**src/rtl/mem_walker_stride_nd.sv**
```systemverilog
// N-level strided address walker: one address per accepted beat, level 0 fastest, incremental adds only.
// Latency: first address 1 cycle after start; backpressure: addr/indices hold while valid & !ready.
module mem_walker_stride_nd #(
    parameter int ADDR_WIDTH    = 48,
    parameter int ADDR_STRIDE_W = 16,
    parameter int LOOP_ID_W     = 3,
    parameter int LOOP_ITER_W   = 16
) (
    input  logic                     clk,
    input  logic                     reset,
    input  logic                     cfg_loop_v,
    input  logic [LOOP_ID_W-1:0]     cfg_loop_id,
    input  logic [ADDR_STRIDE_W-1:0] cfg_loop_stride,
    input  logic [LOOP_ITER_W-1:0]   cfg_loop_iter,
    input  logic [LOOP_ID_W-1:0]     cfg_num_loops,
    input  logic [ADDR_WIDTH-1:0]    base_addr,
    input  logic                     start,
    output logic                     busy,
    output logic                     done,
    output logic [ADDR_WIDTH-1:0]    addr_out,
    output logic                     addr_out_valid,
    input  logic                     addr_out_ready
);
    localparam int MAX_LOOPS = 1 << LOOP_ID_W;

    typedef enum logic [1:0] {ST_IDLE, ST_RUN, ST_DONE} state_t;

    state_t                   state_q, state_d;
    logic                     busy_q, busy_d;
    logic                     done_q, done_d;
    logic                     valid_q, valid_d;
    logic [LOOP_ID_W-1:0]     num_loops_q, num_loops_d;

    // Programmed config persists across walks; the working copy is snapshotted on start.
    logic [ADDR_STRIDE_W-1:0] cfg_stride_q [MAX_LOOPS];
    logic [ADDR_STRIDE_W-1:0] cfg_stride_d [MAX_LOOPS];
    logic [LOOP_ITER_W-1:0]   cfg_iter_q   [MAX_LOOPS];
    logic [LOOP_ITER_W-1:0]   cfg_iter_d   [MAX_LOOPS];
    logic [ADDR_STRIDE_W-1:0] stride_q     [MAX_LOOPS];
    logic [ADDR_STRIDE_W-1:0] stride_d     [MAX_LOOPS];
    logic [LOOP_ITER_W-1:0]   iter_q       [MAX_LOOPS];
    logic [LOOP_ITER_W-1:0]   iter_d       [MAX_LOOPS];
    logic [LOOP_ITER_W-1:0]   idx_q        [MAX_LOOPS];
    logic [LOOP_ITER_W-1:0]   idx_d        [MAX_LOOPS];
    logic [ADDR_WIDTH-1:0]    lvl_start_q  [MAX_LOOPS];
    logic [ADDR_WIDTH-1:0]    lvl_start_d  [MAX_LOOPS];

    logic                     adv_found;
    logic [LOOP_ID_W-1:0]     adv_lvl;
    logic [ADDR_WIDTH-1:0]    next_addr;
    logic                     beat_acc;

    function automatic logic [ADDR_WIDTH-1:0] sext(input logic [ADDR_STRIDE_W-1:0] s);
        return {{(ADDR_WIDTH-ADDR_STRIDE_W){s[ADDR_STRIDE_W-1]}}, s};
    endfunction

    // Lowest active level that still has iterations left; none means this is the last beat.
    always_comb begin
        adv_found = 1'b0;
        adv_lvl   = '0;
        for (int i = 0; i < MAX_LOOPS; i++) begin
            if (!adv_found && (i <= int'(num_loops_q)) && (idx_q[i] != iter_q[i])) begin
                adv_found = 1'b1;
                adv_lvl   = LOOP_ID_W'(i);
            end
        end
    end

    assign next_addr = lvl_start_q[adv_lvl] + sext(stride_q[adv_lvl]);
    assign beat_acc  = valid_q && addr_out_ready;

    always_comb begin
        state_d      = state_q;
        busy_d       = busy_q;
        done_d       = 1'b0;
        valid_d      = valid_q;
        num_loops_d  = num_loops_q;
        cfg_stride_d = cfg_stride_q;
        cfg_iter_d   = cfg_iter_q;
        stride_d     = stride_q;
        iter_d       = iter_q;
        idx_d        = idx_q;
        lvl_start_d  = lvl_start_q;

        case (state_q)
            ST_IDLE: begin
                if (cfg_loop_v) begin
                    cfg_stride_d[cfg_loop_id] = cfg_loop_stride;
                    cfg_iter_d[cfg_loop_id]   = cfg_loop_iter;
                end
                if (start) begin
                    stride_d    = cfg_stride_q;
                    iter_d      = cfg_iter_q;
                    num_loops_d = cfg_num_loops;
                    for (int i = 0; i < MAX_LOOPS; i++) begin
                        idx_d[i]       = '0;
                        lvl_start_d[i] = base_addr;
                    end
                    valid_d = 1'b1;
                    busy_d  = 1'b1;
                    state_d = ST_RUN;
                end
            end
            ST_RUN: begin
                if (beat_acc) begin
                    if (adv_found) begin
                        idx_d[adv_lvl] = idx_q[adv_lvl] + LOOP_ITER_W'(1);
                        for (int j = 0; j < MAX_LOOPS; j++) begin
                            if (j < int'(adv_lvl)) begin
                                idx_d[j] = '0;
                            end
                            if (j <= int'(adv_lvl)) begin
                                lvl_start_d[j] = next_addr;
                            end
                        end
                    end else begin
                        valid_d = 1'b0;
                        done_d  = 1'b1;
                        state_d = ST_DONE;
                    end
                end
            end
            ST_DONE: begin
                busy_d  = 1'b0;
                state_d = ST_IDLE;
            end
            default: begin
                busy_d  = 1'b0;
                valid_d = 1'b0;
                state_d = ST_IDLE;
            end
        endcase
    end

    always_ff @(posedge clk or negedge reset) begin
        if (!reset) begin
            state_q     <= ST_IDLE;
            busy_q      <= 1'b0;
            done_q      <= 1'b0;
            valid_q     <= 1'b0;
            num_loops_q <= '0;
            for (int i = 0; i < MAX_LOOPS; i++) begin
                cfg_stride_q[i] <= '0;
                cfg_iter_q[i]   <= '0;
                stride_q[i]     <= '0;
                iter_q[i]       <= '0;
                idx_q[i]        <= '0;
                lvl_start_q[i]  <= '0;
            end
        end else begin
            state_q      <= state_d;
            busy_q       <= busy_d;
            done_q       <= done_d;
            valid_q      <= valid_d;
            num_loops_q  <= num_loops_d;
            cfg_stride_q <= cfg_stride_d;
            cfg_iter_q   <= cfg_iter_d;
            stride_q     <= stride_d;
            iter_q       <= iter_d;
            idx_q        <= idx_d;
            lvl_start_q  <= lvl_start_d;
        end
    end

    // Level 0's start always equals the most recently generated address.
    assign addr_out       = lvl_start_q[0];
    assign addr_out_valid = valid_q;
    assign busy           = busy_q;
    assign done           = done_q;

endmodule
```
**config.mk**
```make
export PLATFORM = asap7
export DESIGN_NAME = mem_walker_stride_nd
export DESIGN_NICKNAME = d
export VERILOG_FILES = /design/src/rtl/mem_walker_stride_nd.sv
export SDC_FILE = /design/constraint.sdc
export NUM_CORES = 2
export LEC_CHECK = 0
export ABC_AREA = 1
export BUFFER_PORTS_ARGS = -buffer_cell BUFx2_ASAP7_75t_R
export CORE_MARGIN = 3
export CORE_UTILIZATION = 45
export CORNER = WC
export DETAILED_ROUTE_END_ITERATION = 10
export GPL_ROUTABILITY_DRIVEN = 0
export PLACE_DENSITY_LB_ADDON = 0.08
export SETUP_SLACK_MARGIN = 2.0
export SLEW_MARGIN = 15
export SYNTH_ARGS = -nofsm -noshare
export SYNTH_HDL_FRONTEND = slang
export SYNTH_SLANG_ARGS = --single-unit
```
**constraint.sdc**
```tcl
# times in ps, capacitances in fF
create_clock -name clk -period 1633 [get_ports clk]
set_input_delay 326.6 -clock clk [delete_from_list [all_inputs] [get_ports clk]]
set_output_delay 326.6 -clock clk [all_outputs]
set_load 2 [all_outputs]
```
==> impl_metrics.ini <==
[status]
status = complete, no violations

[worst_setup_path]
worst_ep_arrival_time_ps = 1482
start_kind = register
worst-endpoint-required_ps = 1727
worstSetupPathType = reg2reg
crit_path_end_kind = register
cp_max_fo = 45
ff2ff_path_depth = 25

[yosys]
yosysWarnings = 1
synth_area_um2 = 904.0
synthFlopType = DFFASRHQNx1
synth_seq_cells = 1032
synthArstFlopShare = 1.000
ys_seq_area_frac = 0.4328
postSynthCellCount = 6457
syn_avg_cell_area_um2 = 0.1400
synth_cell_type_count = 46

[die]
rows = 165
die_y_um = 50.82
die_x_um = 50.82
dieArea_um2 = 2583
ios = 142
start_util = 0.4533
core_area_um2 = 1994

[clock_tree]
ctsHtreeMaxLevel = 2
clk_pin_slew_ps = 22
clk_latency_ps = 143
ctsHoldBuffers = 0
cts_buffers = 59
clock-sinks = 1032
cts_tree = built
cts_setup_buffers = 0
ctsLongestPathBuffers = 3
cts_resized = 0
cts-root-buf = BUFx16f

[sta]
worst_slew_pin_slew_ps = 287.2
setup_tns_ps = 0
hold_viol = 0
rsz0062_at_grt = false
fin_skew_ps = 18.12
drv_slew = 0
period_needed_ps = 1388
setup_viol = 0
period_share = 0.8501
timing.fmax_mhz = 720.3
relSlewSlack = 0.1025

[layout]
most-common-layout-cells = 1032 x DFFASRHQNx1, 1032 x TIEHIx1, 967 x NOR2x1
diodes = 0
fin_util = 0.4903
fillers = 10390
area_growth_pct = 8.164
layout.nets = 7435
layout-drive-gt1-share = 0.1527

[routing]
viasPerCell = 7.666
postRouteAntennaNets = 0
drc_errors = 0
drt_pass1_iterations = 5
drt-total-wl_mm = 23.55
drt-wirelength-per-cell_um = 3.018
vias = 59800
drt_iter0_drc = 1247

[pwr]
leakage_nw = 8545
irDropWorstVdd_mv = 1.461
pwr_density_cell_nw_per_um2 = 3613

[global_route]
grtUsageTotal = 0.1064
grt_start_max_net_pins = 83
grt_pass1_wl_mm = 33.84
grt_pass1_vias = 51670
grt_overflow_total = 0

[run]
maxCapViolations = 0

[placement]
portBuffers = 141
hpwlAfterDp_mm = 15.61

[hold_path]
hold_depth = 1
min_path_type = reg2reg
-- synth_stat cells, types with 16 or more instances --
| cell type | instances | share of area |
|---|---|---|
| DFFASRHQNx1 | 1032 | 0.43 |
| OAI21x1 | 141 | 0.018 |
| AO21x1 | 612 | 0.059 |
| XNOR2x2 | 125 | 0.022 |
| NOR3x1 | 42 | 0.0075 |
| BUFx4f | 19 | 0.0025 |
| NAND2x1 | 680 | 0.066 |
| NOR2x2 | 16 | 0.0026 |
| NOR2x1 | 967 | 0.094 |
| AO221x1 | 25 | 0.0040 |
| NAND3x1 | 176 | 0.031 |
| AND2x2 | 205 | 0.020 |
| OA21x2 | 165 | 0.019 |
| NAND2x2 | 22 | 0.0035 |
| BUFx2 | 353 | 0.028 |
| AOI21x1 | 531 | 0.069 |
| AND3x1 | 41 | 0.0040 |
| OR3x1 | 64 | 0.0062 |
| AO32x1 | 28 | 0.0036 |
| INVx1 | 774 | 0.037 |
| XOR2x2 | 203 | 0.036 |
| AO22x1 | 84 | 0.012 |
| BUFx6f | 16 | 0.0026 |
| BUFx3 | 48 | 0.0046 |
-- per-layer routing --
layer | routed length, µm | global-route usage
M6 | 0 | 0
M3 | 11210 | 0.2114
M2 | 9652 | 0.2701
M4 | 2250 | 0.02241
M5 | 431 | 0.01460
M7 | 0 | 0
-- per-stage QoR --
| step | setup slack (ps) | area, µm² | power (mW) | instances | hold WS [ps] |
|---|---|---|---|---|---|
| finish | 244.8 | 977.8 | 3.533 | 7801 | 84.35 |
| CTS | 261.6 | 977.2 | 3.537 | 7799 | 85.55 |
| global placement | 286.1 | 945.1 | 2.985 | 7693 | 84.59 |
| floorplan | 554.0 | 949.1 | 2.758 | 7488 | 82.34 |
| global route | 193.9 | 977.8 | 3.666 | 7801 | 87.08 |
| detailed placement | 272.4 | 945.1 | 2.994 | 7693 | 85.35 |
-- report_power, final --
part	switching, mW	internal [mW]	total, mW
clock network	0.212	0.328	0.541
logic	1.08	0.767	1.86
registers	0.171	0.962	1.14
total	1.47	2.06	3.53
-- critical path: stages (launching register included) --
cell and delay, ps:
DFFASRHQNx1 116, XOR2x2 65, NOR2x1 21, NAND2x1 35
NOR2x1 42, NAND2x2 32, AOI21x1 38, NAND3x1 52
NOR2x1 67, NOR2x2 90, BUFx5 126, NAND2x1 35
NAND2x1 35, NAND3x1 22, NAND2x1 48, NOR2x1 41
INVx1 33, OAI21x1 34, AOI21x1 54, INVx2 29
OAI21x1 47, AOI21x1 42, NOR2x1 24, XOR2x2 46
AO21x1 81, AOI21x1 32
-- logic make-up (layout without fill, tap and decap cells) --
family / after synthesis / after routing / share of synthesized area
xor gates and xnor gates: 331 / 331 / 0.05877
DFF: 1032 / 1032 / 0.4328
adders and majority gates: 1 / 1 / 0.0002258
buffers and inverters: 1238 / 1138 / 0.07964
AOI/OAI and AO/OA: 1628 / 1628 / 0.1920
other: 1 / 1032 / 0.00004839
and+or+nand+nor: 2226 / 2226 / 0.2365
-- final timing paths --
kind	slack, ps	start	to
min in group asynchronous	201	reset	lvl_start_q[85]
max	245	iter_q[121]	lvl_start_q[119]
max in group asynchronous	944	reset	stride_q[89]
min reg2reg	84	stride_q[35]	stride_q[35]
max reg2reg	245	iter_q[121]	lvl_start_q[119]
min	84	stride_q[35]	stride_q[35]
-- registers in the layout, indices dropped and copies added, names as in the netlist --
| signal | count |
|---|---|
| idx_q | 128 |
| cfg_iter_q | 128 |
| cfg_stride_q | 128 |
| done | 1 |
| num_loops_q | 3 |
| stride_q | 128 |
| addr_out_valid | 1 |
| iter_q | 128 |
| busy | 1 |
| lvl_start_q | 336 |
| state_q | 2 |
| addr_out | 48 |
-- area by class of cell --
| type | count | area (µm²) | share of cell area |
|---|---|---|---|
| Tie cell | 1032 | 45.14 | 0.04616 |
| Clock buffer | 92 | 30.44 | 0.03113 |
| Tap cell | 413 | 12.04 | 0.01232 |
| Inverter | 786 | 34.89 | 0.03568 |
| Timing Repair Buffer | 246 | 21.59 | 0.02208 |
| Multi-Input combinational cell | 4186 | 440.8 | 0.4508 |
| Clock inverter | 14 | 1.691 | 0.001730 |
| Sequential cell | 1032 | 391.2 | 0.4001 |
Power figures use the tool's default switching activity.
